### config.mk
export PLATFORM = asap7
export DESIGN_NAME = spi_oversample_rx
export DESIGN_NICKNAME = d
export VERILOG_FILES = /design/src/rtl/spi_oversample_rx.sv
export SDC_FILE = /design/constraint.sdc
export NUM_CORES = 1
export LEC_CHECK = 0
export BUFFER_PORTS_ARGS = -buffer_cell BUFx2_ASAP7_75t_R
export CAP_MARGIN = 20
export CORE_ASPECT_RATIO = 0.5
export CORE_MARGIN = 2
export CORE_UTILIZATION = 40
export CORNER = TC
export CTS_CLUSTER_DIAMETER = 15
export DETAILED_ROUTE_END_ITERATION = 8
export HOLD_SLACK_MARGIN = 3.0
export PLACE_DENSITY_LB_ADDON = 0.25
export RECOVER_POWER = 100
export REMOVE_ABC_BUFFERS = 1
export SYNTH_ARGS = -nofsm -noshare
export SYNTH_HDL_FRONTEND = slang
export SYNTH_SLANG_ARGS = --single-unit
### constraint.sdc
# times in ps, capacitances in fF
create_clock -name clk -period 645 [get_ports clk]
set_input_delay 64.5 -clock clk [delete_from_list [all_inputs] [get_ports clk]]
set_output_delay 64.5 -clock clk [all_outputs]
set_load 1 [all_outputs]
### src/rtl/spi_oversample_rx.sv
// Oversampled SPI slave: receives 32-bit words from the PIC and commits them to q on VGA vsync.
// Build option: define SPI_PARITY_EN to reject received words with odd parity.
module spi_oversample_rx #(
  parameter int unsigned SYNC_STAGES  = 2,
  parameter logic [15:0] TIMEOUT      = 16'd1000,
  parameter logic [3:0]  STALE_FRAMES = 4'd8
) (
  input  logic        clk,
  input  logic        reset_b,
  input  logic        sck,
  input  logic        sdo,
  input  logic        vsync,
  input  logic [31:0] d,
  output logic        sdi,
  output logic [31:0] q,
  output logic        q_valid,
  output logic        stale,
  output logic [7:0]  err_cnt
);

  localparam int unsigned WORD_W  = 32;
  localparam int unsigned CNT_W   = 5;
  localparam int unsigned TMO_W   = 16;
  localparam int unsigned STALE_W = 4;
  localparam int unsigned ERR_W   = 8;

  logic [SYNC_STAGES-1:0] sck_sync, sdo_sync, vs_sync;
  logic                   sck_prev, vs_prev;

  logic [WORD_W-1:0]  rx_q, rx_nxt;
  logic [WORD_W-1:0]  tx_q, tx_nxt;
  logic [WORD_W-1:0]  pend_q, pend_nxt;
  logic               pend_full_q, pend_full_nxt;
  logic [CNT_W-1:0]   bit_cnt_q, bit_cnt_nxt;
  logic [TMO_W-1:0]   tmo_q, tmo_nxt;
  logic [STALE_W-1:0] stale_cnt_q, stale_cnt_nxt;
  logic [ERR_W-1:0]   err_nxt;
  logic [WORD_W-1:0]  q_nxt;
  logic               q_valid_nxt;
  logic               stale_nxt;

  logic               sck_s, sdo_s, vs_s;
  logic               sck_fall_c, vs_start_c;
  logic [WORD_W-1:0]  rx_word_c;
  logic               word_ok_c;
  logic               err_inc_c;

  // Metastability synchronizers for the asynchronous PIC and VGA inputs
  always_ff @(posedge clk or negedge reset_b) begin
    if (!reset_b) begin
      sck_sync <= '0;
      sdo_sync <= '0;
      vs_sync  <= '0;
      sck_prev <= 1'b0;
      vs_prev  <= 1'b0;
    end else begin
      sck_sync[0] <= sck;
      sdo_sync[0] <= sdo;
      vs_sync[0]  <= vsync;
      for (int i = 1; i < int'(SYNC_STAGES); i++) begin
        sck_sync[i] <= sck_sync[i-1];
        sdo_sync[i] <= sdo_sync[i-1];
        vs_sync[i]  <= vs_sync[i-1];
      end
      sck_prev <= sck_sync[SYNC_STAGES-1];
      vs_prev  <= vs_sync[SYNC_STAGES-1];
    end
  end

  assign sck_s      = sck_sync[SYNC_STAGES-1];
  assign sdo_s      = sdo_sync[SYNC_STAGES-1];
  assign vs_s       = vs_sync[SYNC_STAGES-1];
  assign sck_fall_c = sck_prev & ~sck_s;
  assign vs_start_c = vs_prev & ~vs_s;
  assign rx_word_c  = {rx_q[WORD_W-2:0], sdo_s};

`ifdef SPI_PARITY_EN
  assign word_ok_c = ~^rx_word_c;
`else
  assign word_ok_c = 1'b1;
`endif

  // Next-state logic for shift registers, pending buffer, commit and status counters
  always_comb begin
    rx_nxt        = rx_q;
    tx_nxt        = tx_q;
    pend_nxt      = pend_q;
    pend_full_nxt = pend_full_q;
    bit_cnt_nxt   = bit_cnt_q;
    tmo_nxt       = tmo_q;
    stale_cnt_nxt = stale_cnt_q;
    err_nxt       = err_cnt;
    q_nxt         = q;
    q_valid_nxt   = 1'b0;
    err_inc_c     = 1'b0;

    if (sck_fall_c) begin
      tmo_nxt = '0;
    end else if (tmo_q != '1) begin
      tmo_nxt = tmo_q + TMO_W'(1);
    end

    if (sck_fall_c) begin
      rx_nxt      = rx_word_c;
      bit_cnt_nxt = bit_cnt_q + CNT_W'(1);
      tx_nxt      = {tx_q[WORD_W-2:0], 1'b0};
    end else if (bit_cnt_q == '0) begin
      tx_nxt = d;
    end else if (tmo_q == TIMEOUT) begin
      bit_cnt_nxt = '0;
      rx_nxt      = '0;
      err_inc_c   = 1'b1;
    end

    if (vs_start_c) begin
      if (pend_full_q) begin
        q_nxt         = pend_q;
        q_valid_nxt   = 1'b1;
        pend_full_nxt = 1'b0;
        stale_cnt_nxt = '0;
      end else if (stale_cnt_q < STALE_FRAMES) begin
        stale_cnt_nxt = stale_cnt_q + STALE_W'(1);
      end
    end

    // A word finishing alongside vsync start lands after the commit of the older word
    if (sck_fall_c && bit_cnt_q == CNT_W'(WORD_W - 1)) begin
      if (word_ok_c) begin
        pend_nxt      = rx_word_c;
        pend_full_nxt = 1'b1;
      end else begin
        err_inc_c = 1'b1;
      end
    end

    if (err_inc_c && err_cnt != '1) begin
      err_nxt = err_cnt + ERR_W'(1);
    end

    stale_nxt = (stale_cnt_nxt >= STALE_FRAMES);
  end

  always_ff @(posedge clk or negedge reset_b) begin
    if (!reset_b) begin
      rx_q        <= '0;
      tx_q        <= '0;
      pend_q      <= '0;
      pend_full_q <= 1'b0;
      bit_cnt_q   <= '0;
      tmo_q       <= '0;
      stale_cnt_q <= STALE_FRAMES;
      stale       <= 1'b1;
      err_cnt     <= '0;
      q           <= '0;
      q_valid     <= 1'b0;
    end else begin
      rx_q        <= rx_nxt;
      tx_q        <= tx_nxt;
      pend_q      <= pend_nxt;
      pend_full_q <= pend_full_nxt;
      bit_cnt_q   <= bit_cnt_nxt;
      tmo_q       <= tmo_nxt;
      stale_cnt_q <= stale_cnt_nxt;
      stale       <= stale_nxt;
      err_cnt     <= err_nxt;
      q           <= q_nxt;
      q_valid     <= q_valid_nxt;
    end
  end

  assign sdi = tx_q[WORD_W-1];

endmodule
==> metrics.txt, run 1 <==
status=complete, but fails checks; violated checks=slew limit; flop2flop setup slack=139 ps; Unique masters post-synth=32; Tmin final=between 500 and 600 ps; Core Region=between 200 and 300 um2; full die area=433 um2; Net Sw Frac=a little under a third; clk slew on worst S/H paths=approximately 14 ps; wire length per cell=~1.9 um; leakage power=90.4 nW; Area contributors post-synth=DFFASRHQNx1 (58%), AOI21x1 (7.0%), NAND2x1 (6.2%); via density per instance=6.86; Hold EP=sck_sync[0]; Critical Path RT=slightly above 700 ps; gr ovfl total=0; Setup WS post-layout=139 ps; Nets=922; Starting Density=around two fifths; largest family of logic cells by synthesized area=compound AO/OA/AOI/OAI gates; root buf cell=BUFx8; type of element capturing the critical path=flop; CTS sink count=170; Horiz. Die Dim=27.5 um; dpl hpwl=1.25 mm; Final Slew Violations=256; crit-path max FO=82; total design power=~800 uW; Worst-Skew Late Latency=roughly 80 ps; Hold Crit Start=sck; RSZ-0062 raised after global routing=false; total internal power=approximately 570 uW; Critical Path AT=approximately 570 ps; CP Cell Sequence=INVx1, NAND2x1, BUFx2, NAND2x2, OAI22x1; Power Density=between 6000 and 7000 mW/mm2; global-route wire length before repair=3.11 mm; largest net degree at the start of global routing=94; share of cells above drive strength 1=approximately 27%; async set-or-reset flop fraction in the synthesized netlist=100%; Yosys warnings=1; Seq pwr share=roughly 40%; setup bufs post-CTS=0; XOR/XNOR Fraction of Synth Area=approximately 1.3%; final setup vio count=0; Hold Path Class=in2reg; CP startpoint kind=flop; combinational share of power=18.6%; Crit-path slowest cell=NAND2x2; f_max=between 1500 and 2000 MHz; Clock Path Buffers=2; final std cells w/o fill=980; max-cap violation count=0; # port buffers=between 70 and 80; compound-gate portion of the synthesized area=slightly above 20%; endpoints failing hold=0; Synth top area share=58.3%; r2r startpoint=sck_prev; Place WS=around 250 ps; Hold Buf Count CTS=6; worst clock skew=just over 8 ps; most frequent cells in the layout=DFFASRHQNx1 (170), TIEHIx1 (170), BUFx2 (92); worst slew pin tran=approximately 460 ps; synthesis-to-finish area growth=18.1%; vias in the first global route=around 6300; dpl cells=~940; First-pass DRT Iterations=4; Num CTS Buffers=17; H-tree lvl count=4; Simple-Gate Fraction of Synth Area=13.9%; Resized Gates After CTS=0; Net Sw Power=roughly 250 uW; drt drc=0; slew margin rel.=-44.2%; final wirelength=1.90 mm; Peak VDD IR=approximately 3 mV; syn_area_per_cell=about 0.17 um2; post-route ant nets=0; GRT Util Overall=5.45%; area leader, netlist=DFFASRHQNx1; r2r endpoint=rx_q[25]; GPL Wtd Cong=~0.54; Seq cells post-synth=170; Syn Inst Count=~640; Syn Std Cell Area=111 um2; chip height=15.8 um; hold path depth=3; Tcrit/Tclk final=between 70% and 80%; Adder-Cell Fraction of Synth Area=0%; via count=6718; largest stage delay on the critical path=182 ps; Clk pwr share=41.8%; post-synthesis sequential area ratio=between 50 and 60%; Sum Neg Setup Slack=0 ps; Starting DRT DRC Count=~250; R2R cell count=5; Top FF cell, synth=DFFASRHQNx1; number of diodes=0; CTS tree=done; CP Class=reg2reg; IO Pins=80; Site Rows=42
metrics by stage:
| step | util (%) | cell area, um2 | hold WS, ps |
|---|---|---|---|
| global route | 49.1 | 131 | 13.9 |
| detailed placement | 46.4 | 123 | 47.5 |
| global placement | 46.4 | 123 | 46.9 |
| floorplan | - | 114 | 37.8 |
| CTS | 49.2 | 131 | 16.6 |
| finish | 49.1 | 131 | 18.4 |
worst max-delay path: cells and delay by family (launching register included):
family	cells	cell delay, ps
flip-flops	1	55
AO/OA/AOI/OAI	1	31
AND/OR/NAND/NOR	2	199
buffers and inverters	2	152
cell families (layout without fill, tap and decap cells):
family,Yosys count,in the layout
AND/OR/NAND/NOR,169,169
buffers and inverters,100,183
AO/OA/AOI/OAI,195,195
other,1,170
XOR/XNOR,9,9
flip-flops,170,170
routing by layer:
layer	vias to the layer above	global-route usage, %	wire length (um)
M3	269	10.8	937
M7	-	0	0
M4	89	1.91	124
M6	0	0	0
M1	2487	-	-
M2	3873	11.7	731
M5	0	2.32	104
how the worst max path moves through the flow:
stage | from | to | slack [ps] | cells after the start
after global placement | tmo_q[8] | rx_q[25] | 250 | 5
after CTS | tmo_q[8] | rx_q[19] | 242 | 5
after global routing | sck_prev | rx_q[9] | 119 | 5
final | sck_prev | rx_q[25] | 139 | 5
after detailed placement | tmo_q[8] | rx_q[27] | 245 | 5
after floorplan | sck_sync[1] | pend_full_q | 48 | 4
power groups by stage:
stage	logic, mW	registers [mW]	clock network, mW
after global placement	0.151	0.329	0
after detailed placement	0.153	0.330	0
final	0.152	0.326	0.343
after floorplan	0.130	0.323	0
after global routing	0.162	0.329	0.359
after CTS	0.154	0.326	0.348
cells in the mapped netlist, types with 2 or more instances:
cell and number:
XOR2x2 2, BUFx6f 2, AND3x1 6, OR3x1 16
OA211x2 36, OR2x2 6, OAI22x1 32, OA21x2 37
XNOR2x2 6, OR4x1 14, AO21x1 13, AOI21x1 66
DFFASRHQNx1 170, NOR3x1 2, OR5x1 3, BUFx12f 3
AND2x2 37, BUFx2 32, NOR2x1 3, NAND2x1 78
INVx1 62, AOI211x1 3, AND4x1 2, OAI21x1 5
state kept, by name (all words and copies together), names as in the netlist:
signal,cells
pend_q,32
q,32
tx_q,32
rx_q,31
tmo_q,16
err_cnt,8
bit_cnt_q,5
stale_cnt_q,3
sck_sync,2
sdo_sync,2
vs_sync,2
pend_full_q,1
q_valid,1
sck_prev,1
stale,1
vs_prev,1
layout make-up:
| class | instances | area, um2 |
|---|---|---|
| Clock buffer | 26 | 6.69 |
| Clock inverter | 4 | 0.335 |
| Fill cell | 1359 | 135 |
| Inverter | 62 | 2.71 |
| Multi-Input combinational cell | 373 | 39.8 |
| Sequential cell | 170 | 64.4 |
| Tap cell | 84 | 2.45 |
| Tie cell | 170 | 7.44 |
| Timing Repair Buffer | 91 | 6.66 |
No activity file was read; power rests on OpenSTA's default activity.
==> inputs of run 2 (changes only) <==
==> constraint.sdc (replaced) <==
# times in ps, capacitances in fF
create_clock -name clk -period 411 [get_ports clk]
set_input_delay 41.1 -clock clk [delete_from_list [all_inputs] [get_ports clk]]
set_output_delay 41.1 -clock clk [all_outputs]
set_load 1 [all_outputs]
==> metrics.txt, run 2 (synthesized netlist as in run 1, its figures left out) <==
CP Cell Sequence=OR3x1, OR5x1, OR5x1, NAND2x2, BUFx6f, OAI22x1; # port buffers=79 (unchanged); Starting Density=41.6% (unchanged); status=completed; type of element capturing the critical path=flop; Critical Path RT=476 ps (-229 ps); synthesis-to-finish area growth=20.8%; leakage power=93.7 nW (+3.7%); combinational share of power=18.7% (about the same); First-pass DRT Iterations=4 (unchanged); dpl hpwl=1.29 mm (+3.2%); number of diodes=0 (unchanged); max-cap violation count=0 (unchanged); CP startpoint kind=flop; r2r startpoint=tmo_q[8]; Final Slew Violations=0 (-100%); worst clock skew=7.78 ps (-0.329 ps); fin util=50.2% (+1.1 points); Place WS=46.1 ps (-199 ps); Starting DRT DRC Count=253 (+2.8%); M2 wire length=728 um (-0.41%); Peak VDD IR=4.57 mV (+52%); post-route cell area=133 um2 (+2.2%); Clock Path Buffers=2 (unchanged); Filler cells=1318 (-3.0%); Clk pwr share=42.3% (+0.5 points); root buf cell=BUFx8; Crit-path slowest cell=OR5x1; Horiz. Die Dim=27.5 um (unchanged); crit-path max FO=14 (-83%); global-route wire length before repair=3.13 mm (+0.55%); Tmin final=377 ps (-129 ps); CTS tree=done; routed wire length on M4=134 um (+8.1%); CP Class=reg2reg; routed wire length on M3=972 um (+3.7%); Num CTS Buffers=17 (unchanged); Min Hold Slack=4.57 ps (-13.9 ps); largest stage delay on the critical path=83 ps (-99 ps); f_max=2650 MHz (+34%); Critical path origin=tmo_q[8]; Site Rows=42 (unchanged); IO Pins=80 (unchanged); final setup vio count=0 (unchanged); wire length per cell=1.90 um (-2.1%); worst slew pin tran=296 ps (-166 ps); most frequent cells in the layout=DFFASRHQNx1 (170), TIEHIx1 (170), BUFx2 (117); final wirelength=1.92 mm (+1.0%); Critical Path AT=442 ps (-124 ps); Seq pwr share=39.0% (-0.6 points); post-route ant nets=0 (unchanged); H-tree lvl count=4 (unchanged); Net Sw Frac=30.7% (+0.35 points); CP most frequent cell=OR5x1; share of cells above drive strength 1=29.9% (+2.4 points); Tcrit/Tclk final=91.7% (+13 points); Net Sw Power=401 uW (+61%); Nets=951 (+3.1%); Largest regs=pend_q: 32 flops, q: 32 flops, tx_q: 32 flops; drt drc=0 (unchanged); RSZ-0062 raised after global routing=false; Setup WS post-layout=34.3 ps (-105 ps); clk slew on worst S/H paths=13 ps (about the same); Power Density=9790 mW/mm2 (+56%); gr ovfl total=0 (unchanged); endpoints failing hold=0 (unchanged); chip height=15.8 um (unchanged); CTS sink count=170 (unchanged); vias in the first global route=6324 (-0.17%); Worst-Skew Late Latency=80 ps (about the same); Hold Path Class=in2reg; total design power=1.31 mW (+59%); setup bufs post-CTS=0 (unchanged); via density per instance=6.77 (-1.2%); slew margin rel.=7.53% (+52 points); Placed Area=124 um2 (+0.66%); GPL Wtd Cong=0.563 (+4.1%); largest net degree at the start of global routing=81 (-14%); Hold Crit Start=d[9]; via count=6845 (+1.9%); GRT Util Overall=5.46% (+0.0064 points); full die area=433 um2 (unchanged); Core Region=266 um2 (unchanged); total internal power=905 uW (+58%)
run 2: cell count changes in the layout (fill, tap and decap cells not counted):
cell | previous run | this run
CKINVDCx5p33 | 0 | 1
INVx4 | 1 | 0
BUFx2 | 92 | 117
INVx5 | 1 | 2
INVx6 | 0 | 1
BUFx6f | 0 | 5
BUFx3 | 2 | 1
run 2: worst max-delay path: cells and delay by family (launching register included):
family | cells | cell delay, ps
and+or+nand+nor | 4 | 222
DFF | 1 | 77
buffers and inverters | 1 | 39
AOI/OAI and AO/OA | 1 | 16
run 2: path summary, 6_finish.rpt:
path	endpoint	slack (ps)	depth (start not counted)
max reg2reg	rx_q[11]	34	6
max in group asynchronous	tmo_q[5]	187	4
min in group asynchronous	rx_q[19]	29	3
min	tx_q[9]	5	4
min reg2reg	sck_sync[1]	47	1
max	rx_q[11]	34	6
run 2: metrics by stage:
stage	instances	TNS [ps]
after floorplan	775	-12418
after global placement	949	0
after detailed placement	949	0
after CTS	1010	0
after global routing	1011	0
final	1011	0
run 2: area by class of cell:
type | count | area (um2) | share of cell area [%]
Sequential cell | 170 | 64.4 | 48.3
Timing Repair Buffer | 120 | 9.13 | 6.84
Tie cell | 170 | 7.44 | 5.57
Clock inverter | 6 | 0.787 | 0.590
Inverter | 62 | 2.71 | 2.03
Clock buffer | 26 | 6.69 | 5.01
Tap cell | 84 | 2.45 | 1.84
Multi-Input combinational cell | 373 | 39.8 | 29.8
run 2: power groups by stage:
stage	combinational, mW	sequential, mW	clock (mW)
2_1_floorplan	0.204	0.507	0
3_3_place_gp	0.238	0.516	0
3_5_place_dp	0.241	0.516	0
4_1_cts	0.247	0.510	0.560
5_1_grt	0.261	0.515	0.576
6_report	0.245	0.510	0.552
run 2: what timing repair did:
action,in CTS,in global routing
hold buffers,29,1
hold endpoints to repair,78,1
setup endpoints to repair,0,0
resized for setup,0,0
run 2: layer usage:
metal | share of wire [%] | vias up | track usage, %
M1 | - | 2546 | -
M2 | 38 | 3901 | 12.0
M3 | 51 | 314 | 11.0
M4 | 7.0 | 84 | 1.81
M5 | 4.3 | 0 | 1.91
M6 | 0 | 0 | 0
M7 | 0 | - | 0
==> inputs of run 3 (changes only) <==
--- a/config.mk
+++ b/config.mk
@@ -7,7 +7,7 @@
 export LEC_CHECK = 0
 export BUFFER_PORTS_ARGS = -buffer_cell BUFx2_ASAP7_75t_R
 export CAP_MARGIN = 20
-export CORE_ASPECT_RATIO = 0.5
+export CORE_ASPECT_RATIO = 1.2
 export CORE_MARGIN = 2
 export CORE_UTILIZATION = 40
 export CORNER = TC
@@ -17,6 +17,7 @@
 export PLACE_DENSITY_LB_ADDON = 0.25
 export RECOVER_POWER = 100
 export REMOVE_ABC_BUFFERS = 1
+export SETUP_SLACK_MARGIN = 15.0
 export SYNTH_ARGS = -nofsm -noshare
 export SYNTH_HDL_FRONTEND = slang
 export SYNTH_SLANG_ARGS = --single-unit
==> metrics.txt, run 3 (synthesized netlist as in run 1, its figures left out) <==
gr ovfl total=0 (unchanged); Peak VDD IR=3.86 mV (-15%); slew margin rel.=-7.51% (-15 points); Critical Path RT=485 ps (+10 ps); largest net degree at the start of global routing=67 (-17%); CP Cell Sequence=OR3x1, OR5x1, OR5x1, NAND2x2, BUFx2, OAI22x1; CP Class=reg2reg; type of element capturing the critical path=flop; # port buffers=79 (unchanged); Final Slew Violations=40 (+40); Core Region=269 um2 (+1.4%); fin util=49.7% (-0.48 points); max-cap violation count=0 (unchanged); Nets=972 (+2.2%); CTS tree=done; synthesis-to-finish area growth=21.3%; CP most frequent cell=OR5x1; GPL Wtd Cong=0.551 (-2.2%); most frequent cells in the layout=DFFASRHQNx1 (170), TIEHIx1 (170), BUFx2 (139); dpl hpwl=1.28 mm (-1.1%); Num CTS Buffers=17 (unchanged); largest stage delay on the critical path=79 ps (-4 ps); flop2flop setup slack=47 ps (+12 ps); violated checks=slew limit; CTS sink count=170 (unchanged); Sum Neg Setup Slack=0 ps (unchanged); Power Density=8710 mW/mm2 (-11%); setup bufs post-CTS=0 (unchanged); worst slew pin tran=344 ps (+48.1 ps); via density per instance=6.25 (-7.6%); chip height=22.2 um (+41%); Worst-Skew Late Latency=86 ps (+6 ps); clk slew on worst S/H paths=17 ps (+4 ps); f_max=2740 MHz (+3.4%); status=complete, but fails checks; Hold Path Class=in2reg; full die area=426 um2 (-1.7%); share of cells above drive strength 1=31.4% (+1.6 points); Site Rows=66 (+57%); r2r endpoint=rx_q[6]; M2 wire length=756 um (+3.8%); Hold EP=vs_sync[0]; Hold Crit Start=vsync; Setup WS post-layout=46.6 ps (+12.3 ps); RSZ-0062 raised after global routing=false; via count=6755 (-1.3%); Crit-path slowest cell=DFFASRHQNx1; final wirelength=1.91 mm (-0.47%); final setup vio count=0 (unchanged); r2r startpoint=tmo_q[8]; worst clock skew=5.51 ps (-2.27 ps); IO Pins=80 (unchanged); Critical Path AT=439 ps (-3 ps); GRT Util Overall=5.67% (+0.21 points); Largest regs=pend_q: 32 flops, q: 32 flops, tx_q: 32 flops; Clock Path Buffers=2 (unchanged); R2R cell count=6 (unchanged); First-pass DRT Iterations=3 (-1); Starting DRT DRC Count=276 (+9.1%); CP startpoint kind=flop; vias in the first global route=6333 (+0.14%); crit-path max FO=15 (+1); routed wire length on M4=169 um (+26%); hold path depth=4 (unchanged); routed wire length on M3=943 um (-3.0%); wire length per cell=1.77 um (-6.8%); Tmin final=364 ps (-12.3 ps); drt drc=0 (unchanged); post-route ant nets=0 (unchanged); leakage power=91.0 nW (-2.9%); Starting Density=41.0% (-0.57 points); Horiz. Die Dim=19.2 um (-30%); global-route wire length before repair=3.16 mm (+0.86%); Place WS=76.6 ps (+30.4 ps); Tcrit/Tclk final=88.7% (-3.0 points); H-tree lvl count=4 (unchanged); endpoints failing hold=0 (unchanged); Filler cells=1417 (+7.5%); root buf cell=BUFx4; number of diodes=0 (unchanged)
run 3: worst max-delay path by stage:
stage | startpoint | to | slack [ps] | cells past startpoint
detailed placement | tmo_q[8] | err_cnt[1] | 77 | 6
finish | tmo_q[8] | rx_q[6] | 47 | 6
global route | tmo_q[8] | rx_q[7] | 35 | 6
floorplan | sck_sync[1] | pend_full_q | -186 | 4
global placement | tmo_q[8] | rx_q[10] | 80 | 6
CTS | tmo_q[8] | rx_q[21] | 71 | 6
run 3: power by group:
group | total [mW] | switching [mW] | internal, mW
Sequential | 0.509 | 0.0699 | 0.440
Clock | 0.412 | 0.194 | 0.217
Combinational | 0.246 | 0.127 | 0.120
Total | 1.17 | 0.391 | 0.776
run 3: area by class of cell:
| class | count | area [um2] | share of cell area, % |
|---|---|---|---|
| Clock buffer | 22 | 4.10 | 3.06 |
| Timing Repair Buffer | 141 | 10.5 | 7.80 |
| Clock inverter | 10 | 1.21 | 0.903 |
| Multi-Input combinational cell | 373 | 39.8 | 29.7 |
| Tie cell | 170 | 7.44 | 5.55 |
| Sequential cell | 170 | 64.4 | 48.1 |
| Inverter | 62 | 2.71 | 2.02 |
| Tap cell | 132 | 3.85 | 2.87 |
run 3: per-stage QoR:
step	hold WS (ps)	std cells	cell area, um2	total power [mW]
2_1_floorplan	14.4	775	114	0.710
3_3_place_gp	46.5	1001	126	0.756
3_5_place_dp	46.7	1001	126	0.758
4_1_cts	3.25	1078	134	1.17
5_1_grt	3.46	1080	134	1.21
6_report	8.37	1080	134	1.17
run 3: timing repair:
| action | in CTS | in global routing |
|---|---|---|
| hold buffers | 45 | 2 |
| endpoints found under the hold margin | 115 | 2 |
| gates resized for setup | 0 | 0 |
| endpoints found under the setup margin | 0 | 0 |
run 3: per-layer routing:
layer  track usage [%]  part of all wire, %  vias to the layer above
M7                   0                    0                        -
M6                   0                    0                        0
M5                1.34                  1.9                        0
M4                2.63                  8.9                       35
M3                11.2                   49                      279
M2                12.5                   40                     3853
M1                   -                    -                     2588
run 3: critical path, delay by kind of cell (launching register included):
family          cells  cell delay, ps
compound gates      1              21
flops               1              79
simple gates        4             183
buf+inv             1              65
